===== config.mk =====
export PLATFORM = ihp-sg13g2
export DESIGN_NAME = control_sequencer
export DESIGN_NICKNAME = d
export VERILOG_FILES = /design/src/rtl/control_sequencer.sv
export SDC_FILE = /design/constraint.sdc
export NUM_CORES = 1
export LEC_CHECK = 0
export ABC_AREA = 0
export BUFFER_PORTS_ARGS = -buffer_cell sg13g2_buf_2
export CAP_MARGIN = 40
export CORE_UTILIZATION = 35
export DETAILED_ROUTE_END_ITERATION = 10
export PLACE_DENSITY = 0.66
export SETUP_SLACK_MARGIN = 0.4
export SYNTH_ARGS = -nofsm -noshare
export SYNTH_HDL_FRONTEND = slang
export SYNTH_SLANG_ARGS = --single-unit

===== constraint.sdc =====
create_clock -name clk -period 1.3 [get_ports clk]
set_clock_uncertainty 0.15 [all_clocks]
set_input_delay 0.26 -clock clk [delete_from_list [all_inputs] [get_ports clk]]
set_output_delay 0.26 -clock clk [all_outputs]
set_load 0.02 [all_outputs]

===== src/rtl/control_sequencer.sv =====
// Hardwired control unit for Datapath2: fetch (T0-T2), opcode decode and
// per-instruction execute states (T3-T7), with HALT via opcode or Stop.
module control_sequencer #(
    parameter logic [4:0] ALU_ADD   = 5'd2,
    parameter logic [4:0] ALU_SUB   = 5'd3,
    parameter logic [4:0] ALU_AND   = 5'd4,
    parameter logic [4:0] ALU_OR    = 5'd5,
    parameter logic [4:0] ALU_INCPC = 5'd12
) (
    input  logic        clk,
    input  logic        clr,
    input  logic [31:0] IR,
    input  logic        Stop,
    output logic        PCout,
    output logic        Zlowout,
    output logic        MDRout,
    output logic        BAout,
    output logic        Rout,
    output logic        Cout,
    output logic        MARin,
    output logic        Zin,
    output logic        PCin,
    output logic        MDRin,
    output logic        IRin,
    output logic        Yin,
    output logic        Rin,
    output logic        Gra,
    output logic        Grb,
    output logic        Grc,
    output logic        Read,
    output logic        Write,
    output logic [4:0]  ALU_Control,
    output logic        Run
);

    localparam logic [4:0] OP_LD   = 5'b00000;
    localparam logic [4:0] OP_LDI  = 5'b00001;
    localparam logic [4:0] OP_ST   = 5'b00010;
    localparam logic [4:0] OP_ADD  = 5'b00011;
    localparam logic [4:0] OP_SUB  = 5'b00100;
    localparam logic [4:0] OP_AND  = 5'b00101;
    localparam logic [4:0] OP_OR   = 5'b00110;
    localparam logic [4:0] OP_ADDI = 5'b01100;
    localparam logic [4:0] OP_HALT = 5'b11011;

    typedef enum logic [3:0] {
        S_RESET, S_T0, S_T1, S_T2, S_T3, S_T4, S_T5, S_T6, S_T7, S_HALT
    } state_t;

    state_t     state_q, state_d;
    logic [4:0] opcode_q, opcode_d;
    state_t     done_next;
    logic       ir_unused;

    // Operand fields are consumed by the datapath's register-select logic, not here.
    assign ir_unused = ^IR[26:0];

    function automatic logic has_execute(input logic [4:0] op);
        case (op)
            OP_LD, OP_LDI, OP_ST, OP_ADD, OP_SUB,
            OP_AND, OP_OR, OP_ADDI: has_execute = 1'b1;
            default:                has_execute = 1'b0;
        endcase
    endfunction

    // State and latched opcode registers; clr aborts everything at once.
    always_ff @(posedge clk or posedge clr) begin
        if (clr) begin
            state_q  <= S_RESET;
            opcode_q <= '0;
        end else begin
            state_q  <= state_d;
            opcode_q <= opcode_d;
        end
    end

    // Next-state logic; Stop is only honoured on edges that would return to T0.
    always_comb begin
        state_d   = state_q;
        opcode_d  = opcode_q;
        done_next = Stop ? S_HALT : S_T0;
        case (state_q)
            S_RESET: state_d = S_T0;
            S_T0:    state_d = S_T1;
            S_T1:    state_d = S_T2;
            S_T2: begin
                opcode_d = IR[31:27];
                if (IR[31:27] == OP_HALT)        state_d = S_HALT;
                else if (has_execute(IR[31:27])) state_d = S_T3;
                else                             state_d = done_next;
            end
            S_T3:    state_d = S_T4;
            S_T4:    state_d = S_T5;
            S_T5:    state_d = (opcode_q == OP_LD || opcode_q == OP_ST) ? S_T6 : done_next;
            S_T6:    state_d = S_T7;
            S_T7:    state_d = done_next;
            S_HALT:  state_d = S_HALT;
            default: state_d = S_RESET;
        endcase
    end

    // Control outputs decoded from the current state and latched opcode.
    always_comb begin
        PCout = 1'b0; Zlowout = 1'b0; MDRout = 1'b0; BAout = 1'b0;
        Rout = 1'b0; Cout = 1'b0; MARin = 1'b0; Zin = 1'b0; PCin = 1'b0;
        MDRin = 1'b0; IRin = 1'b0; Yin = 1'b0; Rin = 1'b0;
        Gra = 1'b0; Grb = 1'b0; Grc = 1'b0; Read = 1'b0; Write = 1'b0;
        ALU_Control = '0;
        Run = (state_q != S_RESET) && (state_q != S_HALT);
        case (state_q)
            S_T0: begin
                PCout = 1'b1; MARin = 1'b1; Zin = 1'b1; ALU_Control = ALU_INCPC;
            end
            S_T1: begin
                Zlowout = 1'b1; PCin = 1'b1; Read = 1'b1; MDRin = 1'b1;
            end
            S_T2: begin
                MDRout = 1'b1; IRin = 1'b1;
            end
            S_T3: begin
                Grb = 1'b1; Yin = 1'b1;
                if (opcode_q == OP_LD || opcode_q == OP_LDI || opcode_q == OP_ST) BAout = 1'b1;
                else                                                              Rout  = 1'b1;
            end
            S_T4: begin
                Zin = 1'b1;
                case (opcode_q)
                    OP_ADD:  begin Grc = 1'b1; Rout = 1'b1; ALU_Control = ALU_ADD; end
                    OP_SUB:  begin Grc = 1'b1; Rout = 1'b1; ALU_Control = ALU_SUB; end
                    OP_AND:  begin Grc = 1'b1; Rout = 1'b1; ALU_Control = ALU_AND; end
                    OP_OR:   begin Grc = 1'b1; Rout = 1'b1; ALU_Control = ALU_OR;  end
                    default: begin Cout = 1'b1; ALU_Control = ALU_ADD; end
                endcase
            end
            S_T5: begin
                Zlowout = 1'b1;
                if (opcode_q == OP_LD || opcode_q == OP_ST) begin
                    MARin = 1'b1;
                end else begin
                    Gra = 1'b1; Rin = 1'b1;
                end
            end
            S_T6: begin
                MDRin = 1'b1;
                if (opcode_q == OP_ST) begin
                    Gra = 1'b1; Rout = 1'b1;
                end else begin
                    Read = 1'b1;
                end
            end
            S_T7: begin
                if (opcode_q == OP_ST) begin
                    Write = 1'b1;
                end else begin
                    MDRout = 1'b1; Gra = 1'b1; Rin = 1'b1;
                end
            end
            default: ;
        endcase
    end

endmodule


===== ihp-sg13g2_excerpts/config.mk =====
# From ihp-sg13g2/config.mk (excerpt)
# A value set with ?= is a default, which the design's own settings replace.
export DONT_USE_CELLS += \
sg13g2_lgcp_1 \
sg13g2_sighold \
sg13g2_slgcp_1 \
sg13g2_dfrbp_2
export MIN_ROUTING_LAYER    ?= Metal2
export MAX_ROUTING_LAYER    ?= Metal5

===== ihp-sg13g2_excerpts/tech.lef =====
# From ihp-sg13g2/lef/sg13g2_tech.lef (excerpt)
LAYER Metal1
  TYPE ROUTING ;
  DIRECTION HORIZONTAL ;
  PITCH 0.42 ;
  WIDTH 0.16 ;
END Metal1
LAYER Metal2
  TYPE ROUTING ;
  DIRECTION VERTICAL ;
  PITCH 0.48 ;
  WIDTH 0.20 ;
END Metal2
LAYER Metal3
  TYPE ROUTING ;
  DIRECTION HORIZONTAL ;
  PITCH 0.42 ;
  WIDTH 0.20 ;
END Metal3
LAYER Metal4
  TYPE ROUTING ;
  DIRECTION VERTICAL ;
  PITCH 0.48 ;
  WIDTH 0.20 ;
END Metal4
LAYER Metal5
  TYPE ROUTING ;
  DIRECTION HORIZONTAL ;
  PITCH 0.42 ;
  WIDTH 0.20 ;
END Metal5
# From ihp-sg13g2/lef/sg13g2_stdcell.lef (excerpt)
SITE CoreSite
  CLASS CORE ;
  SIZE 0.48 BY 3.78 ;
END CoreSite

===== ihp-sg13g2_excerpts/setRC.tcl =====
# From ihp-sg13g2/setRC.tcl (excerpt)
# Resistance in kohm and capacitance in pF, per um of wire. Final timing uses extracted values instead.
set_layer_rc -layer Metal2 -resistance 2.53519E-03 -capacitance 1.69121E-04
set_layer_rc -layer Metal3 -resistance 1.54329E-03 -capacitance 1.82832E-04
set_layer_rc -layer Metal4 -resistance 6.31424E-04 -capacitance 1.66454E-04
set_layer_rc -layer Metal5 -resistance 6.84051E-04 -capacitance 8.57431E-05
set_wire_rc -signal -resistance 2.07259E-03 -capacitance 1.73072E-04
set_wire_rc -clock -resistance 2.48603E-03 -capacitance 1.44812E-04

===== ihp-sg13g2_excerpts/cells.lib =====
/* Parts of the Liberty data used for synthesis and timing (excerpt, values as in the source). It
   holds, for a selection of cell families, the type with the most instances after synthesis of run
   1. Some cells of the worst setup path after synthesis of run 1 are included. Some of that path's
   arcs have their delay table, with only the index points near the path's slews and loads. Other
   cells, attributes and tables are omitted. */
/* ihp-sg13g2/lib/sg13g2_stdcell_typ_1p20V_25C.lib */
library (sg13g2_stdcell_typ_1p20V_25C) {
  delay_model : table_lookup;
  capacitive_load_unit (1,pf);
  leakage_power_unit : "1pW";
  time_unit : "1ns";
  voltage_unit : "1V";
  input_threshold_pct_fall : 50;
  input_threshold_pct_rise : 50;
  nom_temperature : 25;
  nom_voltage : 1.2;
  output_threshold_pct_fall : 50;
  output_threshold_pct_rise : 50;
  slew_lower_threshold_pct_fall : 20;
  slew_lower_threshold_pct_rise : 20;
  slew_upper_threshold_pct_fall : 80;
  slew_upper_threshold_pct_rise : 80;
  operating_conditions (sg13g2_stdcell_typ_1p20V_25C) {
    process : 1;
    temperature : 25;
    voltage : 1.2;
  }
  lu_table_template (TIMING_DELAY_7x7ds1) {
    variable_1 : input_net_transition;
    variable_2 : total_output_net_capacitance;
  }
  cell (sg13g2_a21oi_1) {
    area : 9.072;
    cell_leakage_power : 114.477;
    pin (Y) {
      direction : "output";
      function : "!((A1*A2)+B1)";
    }
    pin (A1) {
      direction : "input";
      capacitance : 0.00301392;
      rise_capacitance : 0.00298592;
      fall_capacitance : 0.00304192;
    }
    pin (A2) {
      direction : "input";
      capacitance : 0.00304949;
      rise_capacitance : 0.00309582;
      fall_capacitance : 0.00300316;
    }
    pin (B1) {
      direction : "input";
      capacitance : 0.00287829;
      rise_capacitance : 0.0029488;
      fall_capacitance : 0.00280779;
    }
  }
  cell (sg13g2_and4_1) {
    area : 14.5152;
    pin (X) {
      direction : "output";
      function : "(A*B*C*D)";
      timing () {
        related_pin : "B";
        timing_sense : positive_unate;
        timing_type : combinational;
        cell_rise (TIMING_DELAY_7x7ds1) {
          index_1 ("0.174, 0.3294, 0.6408, 1.263");
          index_2 ("0.001, 0.0234");
          values ( \
            "0.18056, 0.26552", \
            "0.217087, 0.304998", \
            "0.270831, 0.3647", \
            "0.345623, 0.453648" \
          );
        }
      }
    }
    pin (A) {
      direction : "input";
      capacitance : 0.00236977;
      rise_capacitance : 0.0023564;
      fall_capacitance : 0.00238314;
    }
    pin (B) {
      direction : "input";
      capacitance : 0.00249579;
      rise_capacitance : 0.00253026;
      fall_capacitance : 0.00246131;
    }
    pin (C) {
      direction : "input";
      capacitance : 0.00249119;
      rise_capacitance : 0.00253497;
      fall_capacitance : 0.00244741;
    }
    pin (D) {
      direction : "input";
      capacitance : 0.00249915;
      rise_capacitance : 0.00255237;
      fall_capacitance : 0.00244592;
    }
  }
  cell (sg13g2_buf_1) {
    area : 7.2576;
    pin (X) {
      direction : "output";
      function : "A";
      timing () {
        related_pin : "A";
        timing_sense : positive_unate;
        timing_type : combinational;
        cell_fall (TIMING_DELAY_7x7ds1) {
          index_1 ("0.0186, 0.0966");
          index_2 ("0.001, 0.0234, 0.039");
          values ( \
            "0.0526983, 0.107891, 0.142774", \
            "0.0854813, 0.142136, 0.177085" \
          );
        }
      }
    }
    pin (A) {
      direction : "input";
      capacitance : 0.00226339;
      rise_capacitance : 0.00229273;
      fall_capacitance : 0.00223405;
    }
  }
  cell (sg13g2_dfrbpq_1) {
    area : 48.9888;
    cell_leakage_power : 510.516;
    pin (Q) {
      direction : "output";
      function : "IQ";
      timing () {
        related_pin : "CLK";
        timing_sense : non_unate;
        timing_type : rising_edge;
        cell_fall (TIMING_DELAY_7x7ds1) {
          index_1 ("0.0186, 0.0966");
          index_2 ("0.001, 0.0234");
          values ( \
            "0.154285, 0.209118", \
            "0.191894, 0.246853" \
          );
        }
      }
    }
    pin (CLK) {
      direction : "input";
      capacitance : 0.00276968;
      rise_capacitance : 0.00296935;
      fall_capacitance : 0.00253673;
    }
    pin (D) {
      direction : "input";
      capacitance : 0.00141962;
      rise_capacitance : 0.00140953;
      fall_capacitance : 0.00142972;
    }
    pin (RESET_B) {
      direction : "input";
      capacitance : 0.00508666;
      rise_capacitance : 0.00509659;
      fall_capacitance : 0.00507838;
    }
    ff (IQ,IQN) {
      clear : "RESET_B'";
      clocked_on : "CLK";
      next_state : "D";
    }
  }
  cell (sg13g2_nand2_1) {
    area : 7.2576;
    cell_leakage_power : 81.2456;
    pin (Y) {
      direction : "output";
      function : "!(A*B)";
    }
    pin (A) {
      direction : "input";
      capacitance : 0.00288593;
      rise_capacitance : 0.00292764;
      fall_capacitance : 0.00284422;
    }
    pin (B) {
      direction : "input";
      capacitance : 0.00297812;
      rise_capacitance : 0.00309603;
      fall_capacitance : 0.0028602;
    }
  }
  cell (sg13g2_nor2_1) {
    area : 7.2576;
    cell_leakage_power : 82.9235;
    pin (Y) {
      direction : "output";
      function : "!(A+B)";
    }
    pin (A) {
      direction : "input";
      capacitance : 0.00304068;
      rise_capacitance : 0.00301218;
      fall_capacitance : 0.00306918;
    }
    pin (B) {
      direction : "input";
      capacitance : 0.00291906;
      rise_capacitance : 0.00299277;
      fall_capacitance : 0.00284534;
    }
  }
  cell (sg13g2_nor3_1) {
    area : 9.072;
    pin (Y) {
      direction : "output";
      function : "!(A+B+C)";
      timing () {
        related_pin : "B";
        timing_sense : negative_unate;
        timing_type : combinational;
        cell_rise (TIMING_DELAY_7x7ds1) {
          index_1 ("0.0186, 0.0966, 0.174");
          index_2 ("0.001, 0.0234, 0.039");
          values ( \
            "0.0713288, 0.270165, 0.406929", \
            "0.0964829, 0.298894, 0.436026", \
            "0.112423, 0.325133, 0.462346" \
          );
        }
      }
    }
    pin (A) {
      direction : "input";
      capacitance : 0.00301098;
      rise_capacitance : 0.00297013;
      fall_capacitance : 0.00305182;
    }
    pin (B) {
      direction : "input";
      capacitance : 0.00302226;
      rise_capacitance : 0.00301265;
      fall_capacitance : 0.00303188;
    }
    pin (C) {
      direction : "input";
      capacitance : 0.00289876;
      rise_capacitance : 0.00297618;
      fall_capacitance : 0.00282134;
    }
  }
  cell (sg13g2_o21ai_1) {
    area : 9.072;
    cell_leakage_power : 126.64;
    pin (Y) {
      direction : "output";
      function : "!((A1+A2)*B1)";
    }
    pin (A1) {
      direction : "input";
      capacitance : 0.00337155;
      rise_capacitance : 0.00346418;
      fall_capacitance : 0.00327892;
    }
    pin (A2) {
      direction : "input";
      capacitance : 0.0033406;
      rise_capacitance : 0.00352754;
      fall_capacitance : 0.00315366;
    }
    pin (B1) {
      direction : "input";
      capacitance : 0.00320963;
      rise_capacitance : 0.00329962;
      fall_capacitance : 0.00311964;
    }
  }
}

# Use of the excerpt's cells after synthesis of run 1
# synth_cells_by_type
cell_type,count,total_area_um2
nand2_1,14,101.6
nor2_1,12,87.1
dfrbpq_1,9,440.9
a21oi_1,7,63.5
o21ai_1,7,63.5
nor3_1,6,54.4
buf_1,5,36.3
and4_1,1,14.5
other types (21),50,544.2
total,111,1406.1

# Cell delays on the worst setup path before layout of run 1
# OpenSTA, ideal clock, no wires.
# synth_path_start
path_type,reg-to-output
launch_clk_at_ns,0.0000
# synth_path_arcs
cell_type,arc,edge_in_out,input_slew_ns,fanout,load_pF,cell_delay_ns
dfrbpq_1,CLK->Q,rise->fall,0.0000,5,0.0152,0.1800
buf_1,A->X,fall->fall,0.0552,10,0.0294,0.1373
nor3_1,B->Y,fall->rise,0.0978,4,0.0278,0.3375
and4_1,B->X,rise->rise,0.3761,1,0.0200,0.3005
# synth_capture
arrival_time_ns,0.9553
required_time_ns,0.8900
path_slack_ns,-0.0653

==> flow_summary.yaml, run 1 <==
outcome:
  status: "finished, violations left"
  violations: "setup timing"
finish:
  nFillCells: 177
  instances_no_fill: 197
  syn2layout_area_growth_pct: 81.9
  final_layout_size_suffix_gt1_share_pct: 48.7
  antenna_cells: 0
  nets: 233
  seqCellArea_um2: 457
  multi_input_area_um2: 992
die:
  die_h_um: 98.4
  die_x_um: 98.4
  boundaryPins: 59
  die-area_um2: 9680
  tapCellCount: 0
  initial_core_util_pct: 37.0
  rows: 16
  core_um2: 3800
drt:
  initialDrtViolationCount: 88
  wl_metal2_um: 2560
  drt-total-wl_um: 4330
  postRouteAntennaNets: 0
  wl_metal3_um: 1500
  vias_per_cell: 5.48
  drcViolationCount: 0
  metal4WireLength_um: 275
  wl_per_cell_um: 22.0
  vias: 1079
  drtPass1Iterations: 4
global_route:
  grt_pass1_wl_um: 6130
  grt_use_total_pct: 5.70
  antenna_found_initial: 0
  grt_pass1_vias: 1004
  grt_max_degree: 9
  globalRouteOverflowTotal: 0
yosys:
  synth_ff_type: "dfrbpq_1"
  ys_ff_latch: 9
  seq_area_frac_synth_pct: 31.4
  synthTopCellsByCount: "nand2_1 (14), nor2_1 (12), dfrbpq_1 (9)"
  ys_warn_count: 1
  syn-cell-area_um2: 1410
  synthesis.nets: 146
  synth_top_area_share_pct: 31.4
  synth_top_area_cell: "dfrbpq_1"
  synth_cell_types: 29
  synth.area.top_cells: "dfrbpq_1 (31%), nand2_1 (7.2%), mux2_1 (6.5%)"
  syn_inst: 111
  synth_most_common_cell: "nand2_1"
  syn_area_per_cell_um2: 12.7
critical_path:
  startpoint_type: "flop"
  worstPathArrival_ns: 1.03
  r2r_cells: 11
  required_ns: 0.89
  cp_max_fo: 4
  critPathKind: "flop to output port"
  critPathCaptureType: "output port"
power_and_ir_drop:
  power_density_nw_per_um2: 1110
  internal_power_mw: 1.79
  clockPowerShare_pct: 3.7
  pwr-share-seq_pct: 24.8
  p_leak_nw: 106
  power.switching_mw: 1.05
  pwr-share-comb_pct: 71.6
  peakVddDrop_mv: 6.45
  netSwitchingFraction_pct: 37.1
timing:
  whs_ns: 0.117
  finalCritPeriodShare_pct: 111
  setup_ws_ns: -0.144
  maxSlewViolCount: 0
  fin_crit_ns: 1.44
  hold_viol: 0
  fmax_mhz: 692
  final-setup-viol-count: 26
  fanout_violations: 0
  max_slew_margin_pct: 91.9
  rsz0062_at_grt: "true"
  worst_pin_slew_ns: 0.204
clocking:
  htree_levels: 1
  clock_latency_ns: 0.15
  cts_buffer_depth: 2
  ctsHoldBuffers: 0
  numCtsBuffers: 3
  tritoncts: "done"
  path_clk_slew_ns: 0.06
  cts_sinks: 9
  root_buffer: "buf_2"
placed_design:
  gp_routability_congestion: 0.439
  dp.cells: 153
  place.port_buffers: 30
  place_hpwl_um: 2850
  post-place-ws_ns: 0.0300
hold_path:
  holdPathStages: 3
  hp-class: "input port to flop"
run:
  drv_cap: 0
-- layout by cell type, fill, tap and decap left out, types with 5 or more instances in the layout --
master and instances:
buf_8 17, mux2_1 5, buf_1 36, o21ai_1 7
nor2_2 9, or2_1 5, inv_1 7, nand2_1 10
nor3_2 5, dfrbpq_2 9, buf_2 36
-- through the flow --
stage	utilization (%)	TNS [ns]	area (um2)	power, mW
floorplan	-	0	1520	1.51
global placement	48.6	0	1850	1.86
detailed placement	48.6	0	1850	1.88
CTS	62.2	-0.915	2360	2.55
global route	67.3	-3.38	2560	2.99
finish	67.3	-1.72	2560	2.84
-- routing by layer --
| layer | track usage (%) | vias to the layer above | part of all wire (%) |
|---|---|---|---|
| Metal4 | 0.156 | 0 | 6.4 |
| Metal3 | 7.32 | 59 | 35 |
| Metal5 | 0 | - | 0 |
| Metal1 | - | 549 | - |
| Metal2 | 16.6 | 471 | 59 |
-- logic make-up (layout without fill, tap and decap cells) --
family                    count (synthesis)  count (layout)  share of synthesized area, %
buffers and inverters                    14             100                          6.97
other                                     1               1                         0.516
muxes                                     5               5                          6.45
xor gates and xnor gates                  2               2                          2.06
AOI/OAI and AO/OA                        19              19                          13.3
DFF                                       9               9                          31.4
and+or+nand+nor                          61              61                          39.4
-- worst max-delay path, stage by stage (launching register included) --
cell      delay (ns)
dfrbpq_2        0.20
nand2b_2        0.12
nand2b_1        0.12
inv_2           0.06
buf_1           0.09
nand2_2         0.07
nor3_2          0.08
buf_2           0.12
-- state kept, by name, summed over array words and instances (netlist names) --
register / count
opcode_q: 5
state_q: 4
-- path summary, 6_finish.rpt --
path,start,endpoint,slack (ns)
setup / recovery,state_q[3],ALU_Control[0],-0.14
hold / removal,Stop,state_q[3],0.12
setup reg to reg,opcode_q[2],state_q[3],-0.09
hold reg to reg,opcode_q[0],opcode_q[0],0.21
max in group asynchronous,clr,opcode_q[4],0.54
min in group asynchronous,clr,state_q[3],0.24
-- timing repair --
action                                  4_1_cts  5_1_grt
endpoints found under the setup margin       32       32
pin swaps                                    16       17
gates resized for setup                      37       14
setup buffers                                28       12
-- cell type report --
cell class	count	share of cell area, %
repair buffers	88	39.9
multi-input cells	87	38.8
flip-flops and latches	9	17.9
inverters	8	1.84
clock buffers	3	1.06
tie cells	1	0.284
clock inverters	1	0.213
-- power groups by stage --
stage	Clock, mW	Combinational [mW]	Sequential [mW]
after global routing	0.117	2.16	0.717
after global placement	0	1.17	0.689
after CTS	0.103	1.75	0.696
after detailed placement	0	1.19	0.696
after floorplan	0	0.836	0.675
final	0.104	2.03	0.704
Power figures use the tool's default switching activity.
==> inputs of run 2 (changes only) <==
- CORE_AREA: not set -> 18 18 81 84
- CORE_UTILIZATION: 35 -> not set
- DIE_AREA: not set -> 0 0 99 102
- PLACE_DENSITY: 0.66 -> 0.69
==> run 2 against run 1 <==
The flow still finishes with violations (setup timing). Sequential power decreased by 2%. Critical path type unchanged. Worst setup slack improved by 0.012 ns. Combinational power barely moved. Count of clock-buffer cells in the layout unchanged. Via count up 1.4%. Non-clock buffer count is 6 lower. Largest power group unchanged. Sequential share of layout area rose by 0.056 points.
==> flow_summary.yaml, run 2 (synthesis results as in run 1) <==
power_and_ir_drop:
  clockPowerShare_pct: 3.8
  internal_power_mw: 1.73
  peakVddDrop_mv: 9.42
  netSwitchingFraction_pct: 38.3
  power.switching_mw: 1.08
  pwr-share-seq_pct: 24.6
  power_density_nw_per_um2: 1110
  p_leak_nw: 122
  pwr-share-comb_pct: 71.7
finish:
  final_cell_mix: "buf_1 (34), buf_2 (31), buf_8 (18), nor2_2 (9), nand2_1 (9)"
  instances_no_fill: 191
  syn2layout_area_growth_pct: 80.6
  antenna_cells: 0
  regMostFlops: "opcode_q"
  largest_register_ffs: 5
  postLayoutCoreUtil_pct: 63.3
  final_common_cell: "buf_1"
  top_regs: "opcode_q: 5 flops, state_q: 4 flops"
  final_layout_size_suffix_gt1_share_pct: 49.2
  nets: 227
  nFillCells: 188
  design_area_um2: 2540
drt:
  drcViolationCount: 0
  initialDrtViolationCount: 75
  drtPass1Iterations: 4
  vias: 1094
  wl_metal2_um: 2610
  postRouteAntennaNets: 0
  metal4WireLength_um: 363
  vias_per_cell: 5.73
  wl_metal3_um: 1520
  wl_per_cell_um: 23.5
  drt-total-wl_um: 4490
outcome:
  violations: "setup timing"
  status: "finished, violations left"
die:
  die_x_um: 99
  core_um2: 4010
  tapCellCount: 0
  boundaryPins: 59
  die-area_um2: 10100
  die_h_um: 102
  initial_core_util_pct: 35.1
  rows: 17
timing:
  max_slew_margin_pct: 91.9
  maxSlewViolCount: 0
  hold_viol: 0
  fanout_violations: 0
  finalCritPeriodShare_pct: 110
  whs_ns: 0.113
  final-setup-viol-count: 21
  worst_pin_slew_ns: 0.202
  fmax_mhz: 698
  rsz0062_at_grt: "true"
  fin_crit_ns: 1.43
  setup_ws_ns: -0.132
placed_design:
  post_dp_cell_area_um2: 1840
  place.port_buffers: 30
  gp_routability_congestion: 0.454
  post-place-ws_ns: 0.0239
  dp.cells: 152
  place_hpwl_um: 2850
clocking:
  tritoncts: "done"
  path_clk_slew_ns: 0.05
  cts_buffer_depth: 2
  ctsHoldBuffers: 0
  htree_levels: 1
  numCtsBuffers: 3
  clock_latency_ns: 0.16
  cts_sinks: 9
  root_buffer: "buf_2"
global_route:
  grt_use_total_pct: 6.06
  globalRouteOverflowTotal: 0
  grt_pass1_wl_um: 6720
  antenna_found_initial: 0
  grt_max_degree: 9
  grt_pass1_vias: 973
critical_path:
  startpoint_type: "flop"
  ff2ff_setup_slack_ns: -0.11
  critPathKind: "flop to output port"
  cp_max_fo: 4
  required_ns: 0.89
  critPathCaptureType: "output port"
  worstPathArrival_ns: 1.02
hold_path:
  hp-class: "input port to flop"
run:
  drv_cap: 0
## run 2: layer usage
metal | track usage (%) | up-vias | share of wire [%]
Metal2 | 18.8 | 502 | 58
Metal3 | 6.50 | 58 | 34
Metal5 | 0 | - | 0
Metal4 | 0.282 | 0 | 8.1
Metal1 | - | 534 | -
## run 2: stage by stage
| step | total power [mW] | TNS (ns) |
|---|---|---|
| 3_3_place_gp | 1.87 | 0 |
| 4_1_cts | 2.45 | -0.790 |
| 3_5_place_dp | 1.89 | 0 |
| 2_1_floorplan | 1.51 | 0 |
| 5_1_grt | 2.97 | -3.14 |
| 6_report | 2.81 | -1.36 |
## run 2: worst paths after layout
path                             start           to  depth (start not counted)
max                        opcode_q[3]         Rout                          5
min                               Stop   state_q[3]                          3
max in group asynchronous          clr   state_q[2]                          3
min in group asynchronous          clr  opcode_q[1]                          2
max reg2reg                opcode_q[3]   state_q[3]                         10
min reg2reg                opcode_q[4]  opcode_q[4]                          1
## run 2: what timing repair did
| item | in CTS | in global routing |
|---|---|---|
| setup buffers | 33 | 2 |
| cloned | 0 | 0 |
| gates resized for setup | 32 | 21 |
| pin swaps | 18 | 17 |
| endpoints found under the setup margin | 32 | 32 |
## run 2: area by class of cell
| type | instances | area (um2) | area share, % |
|---|---|---|---|
| clock buffer | 3 | 27.2 | 1.07 |
| clock inverter | 1 | 5.44 | 0.214 |
| multi-input combinational | 87 | 1010 | 39.7 |
| timing repair buffer | 82 | 985 | 38.8 |
| tie | 1 | 7.26 | 0.286 |
| inverter | 8 | 50.8 | 2.00 |
| sequential | 9 | 455 | 17.9 |
## run 2: power by group through the flow
| stage | logic (mW) | clock network (mW) | registers (mW) |
|---|---|---|---|
| 6_report | 2.01 | 0.106 | 0.690 |
| 5_1_grt | 2.16 | 0.118 | 0.700 |
| 4_1_cts | 1.66 | 0.104 | 0.689 |
| 3_5_place_dp | 1.20 | 0 | 0.690 |
| 3_3_place_gp | 1.18 | 0 | 0.684 |
| 2_1_floorplan | 0.836 | 0 | 0.675 |
## run 2: critical path: stages, from the launching register on
cell	delay, ns
dfrbpq_2	0.21
or4_1	0.29
nor3_2	0.10
o21ai_1	0.10
nand3_1	0.06
buf_2	0.11
==> inputs of run 3 (changes only) <==
- ABC_AREA: 0 -> 1
- PLACE_DENSITY: 0.69 -> 0.65
==> run 3 against run 2 <==
Area after synthesis is 9.8% lower. Critical path type unchanged. Global-route usage is 0.95 points lower. Routed wire length is 15% lower. Final cell count is 9.9% lower. First-iteration DRC count is 23% lower. Critical endpoint is now Gra. Synthesized cell count is 5.4% lower. Sequential share of layout area is 3.2 points higher. Sequential cell count stayed put. Total power is 25% lower. The flow still finishes with violations (setup timing).
==> flow_summary.yaml, run 3 <==
global_route:
  grt_pass1_wl_um: 5660
  grt_pass1_vias: 878
  antenna_found_initial: 0
  grt_use_total_pct: 5.11
  grt_max_degree: 9
  globalRouteOverflowTotal: 0
clocking:
  tritoncts: "done"
  ctsHoldBuffers: 0
  cts_sinks: 9
  cts_buffer_depth: 2
  path_clk_slew_ns: 0.08
  htree_levels: 1
  clock_latency_ns: 0.17
  root_buffer: "buf_2"
  numCtsBuffers: 3
drt:
  postRouteAntennaNets: 0
  drt-total-wl_um: 3820
  wl_per_cell_um: 22.2
  vias: 908
  drtPass1Iterations: 4
  highest_layer: "Metal4"
  initialDrtViolationCount: 58
  metal4WireLength_um: 171
  wl_metal2_um: 2120
  vias_per_cell: 5.28
  wl_metal3_um: 1530
  drcViolationCount: 0
hold_path:
  hp-class: "input port to flop"
  holdPathStages: 3
yosys:
  synth_top_area_share_pct: 34.8
  synthesis.nets: 140
  syn-cell-area_um2: 1270
  synth_top_area_cell: "dfrbpq_1"
  synth_cell_types: 26
  seq_area_frac_synth_pct: 34.8
  syn_area_per_cell_um2: 12.1
  synth_most_common_cell: "nand2_1"
  ys_warn_count: 1
  syn_inst: 105
  synthTopCellsByCount: "nand2_1 (19), inv_1 (18), nor2_1 (11)"
  synth.area.top_cells: "dfrbpq_1 (35%), nand2_1 (11%), inv_1 (7.7%)"
  ys_ff_latch: 9
  synth_ff_type: "dfrbpq_1"
finish:
  instances_no_fill: 172
  final_common_cell: "buf_2"
  seqCellArea_um2: 452
  final_cell_mix: "buf_2 (32), buf_1 (24), buf_8 (13), inv_1 (12)"
  multi_input_area_um2: 749
  regMostFlops: "opcode_q"
  syn2layout_area_growth_pct: 69.0
  nets: 208
  antenna_cells: 0
  nFillCells: 255
  postLayoutCoreUtil_pct: 53.4
  design_area_um2: 2140
  final_layout_size_suffix_gt1_share_pct: 54.7
  largest_register_ffs: 5
  top_regs: "opcode_q: 5 flops, state_q: 4 flops"
critical_path:
  worstPathArrival_ns: 0.99
  critPathCaptureType: "output port"
  startpoint_type: "flop"
  critPathMaxStageDelay_ns: 0.22
  cp_max_fo: 6
  crit_slowest_cell: "dfrbpq_2"
  crit_buf_inv: 2
  cp_cell_sequence: "buf_4 > nor3_2 > nand2_2 > nand2b_2 > nand3_1 > buf_2"
  critPathKind: "flop to output port"
  required_ns: 0.89
  crit_family: "simple AND/OR/NAND/NOR gates"
  r2r_cells: 7
  path_depth: 6
placed_design:
  dp.cells: 140
  post_dp_cell_area_um2: 1640
  place_hpwl_um: 2620
  gp_routability_congestion: 0.510
  place.port_buffers: 30
timing:
  rsz0062_at_grt: "true"
  tns_ns: -1.00
  setup_ws_ns: -0.101
  maxSlewViolCount: 0
  fin_crit_ns: 1.40
  worst_pin_slew_ns: 0.244
  hold_viol: 0
  finalCritPeriodShare_pct: 108
  fmax_mhz: 714
  final-setup-viol-count: 20
  fanout_violations: 0
  max_slew_margin_pct: 90.3
die:
  core_um2: 4010
  rows: 17
  tapCellCount: 0
  boundaryPins: 59
  die_h_um: 102
  die-area_um2: 10100
  die_x_um: 99
  initial_core_util_pct: 31.6
power_and_ir_drop:
  p_leak_nw: 133
  power.switching_mw: 0.821
  power_density_nw_per_um2: 984
  pwr-share-comb_pct: 63.9
  power.total_mw: 2.11
  pwr-share-seq_pct: 30.5
  internal_power_mw: 1.29
  peakVddDrop_mv: 8.25
  netSwitchingFraction_pct: 38.9
  clockPowerShare_pct: 5.6
outcome:
  status: "finished, violations left"
  violations: "setup timing"
run:
  drv_cap: 0
## run 3: cell families (layout without fill, tap and decap cells)
logic type | Yosys count | after routing | share of synthesized area [%]
AO/OA/AOI/OAI | 13 | 13 | 9.73
buffers and inverters | 25 | 92 | 13.3
flip-flops | 9 | 9 | 34.8
AND/OR/NAND/NOR | 55 | 55 | 38.6
multiplexers | 2 | 2 | 3.00
other | 1 | 1 | 0.572
## run 3: timing repair
action,CTS,global route
setup buffers,16,12
resized for setup,24,14
endpoints found under the setup margin,32,32
pin swaps,15,15
endpoints found under the hold margin,0,0
## run 3: per-stage QoR
stage | setup WS, ns | hold slack (ns)
finish | -0.101 | 0.100
global route | -0.192 | 0.111
CTS | -0.109 | 0.106
detailed placement | 0.00211 | 0.171
global placement | 0.0294 | 0.169
floorplan | 0.0796 | 0.158
## run 3: worst min-delay path, cell delays in order
cell	delay, ns
buf_2	0.07
nand2_2	0.04
o21ai_1	0.03
## run 3: area by class of cell
cell class,count,area share (%)
Timing Repair Buffer,67,35.4
Multi-Input combinational cell,70,35.0
Sequential cell,9,21.1
Clock inverter,1,0.254
Tie cell,1,0.339
Clock buffer,3,1.27
Inverter,21,6.69
## run 3: per-layer routing
metal / up-vias / track usage, %
Metal1: 475 / -
Metal5: - / 0
Metal3: 36 / 7.51
Metal2: 397 / 13.5
Metal4: 0 / 0
## run 3: path summary, 6_finish.rpt
| path | slack, ns | to | startpoint |
|---|---|---|---|
| setup / recovery | -0.10 | Gra | state_q[2] |
| hold / removal | 0.10 | opcode_q[1] | IR[28] |
| setup reg to reg | -0.01 | opcode_q[4] | state_q[1] |
| hold reg to reg | 0.22 | opcode_q[1] | opcode_q[1] |
| max in group asynchronous | 0.54 | opcode_q[2] | clr |
| min in group asynchronous | 0.16 | opcode_q[4] | clr |
## run 3: power groups by stage
stage,logic (mW),clock network [mW],registers [mW]
3_5_place_dp,0.887,0,0.647
2_1_floorplan,0.588,0,0.646
6_report,1.35,0.119,0.643
4_1_cts,1.14,0.116,0.639
5_1_grt,1.45,0.132,0.653
3_3_place_gp,0.865,0,0.639
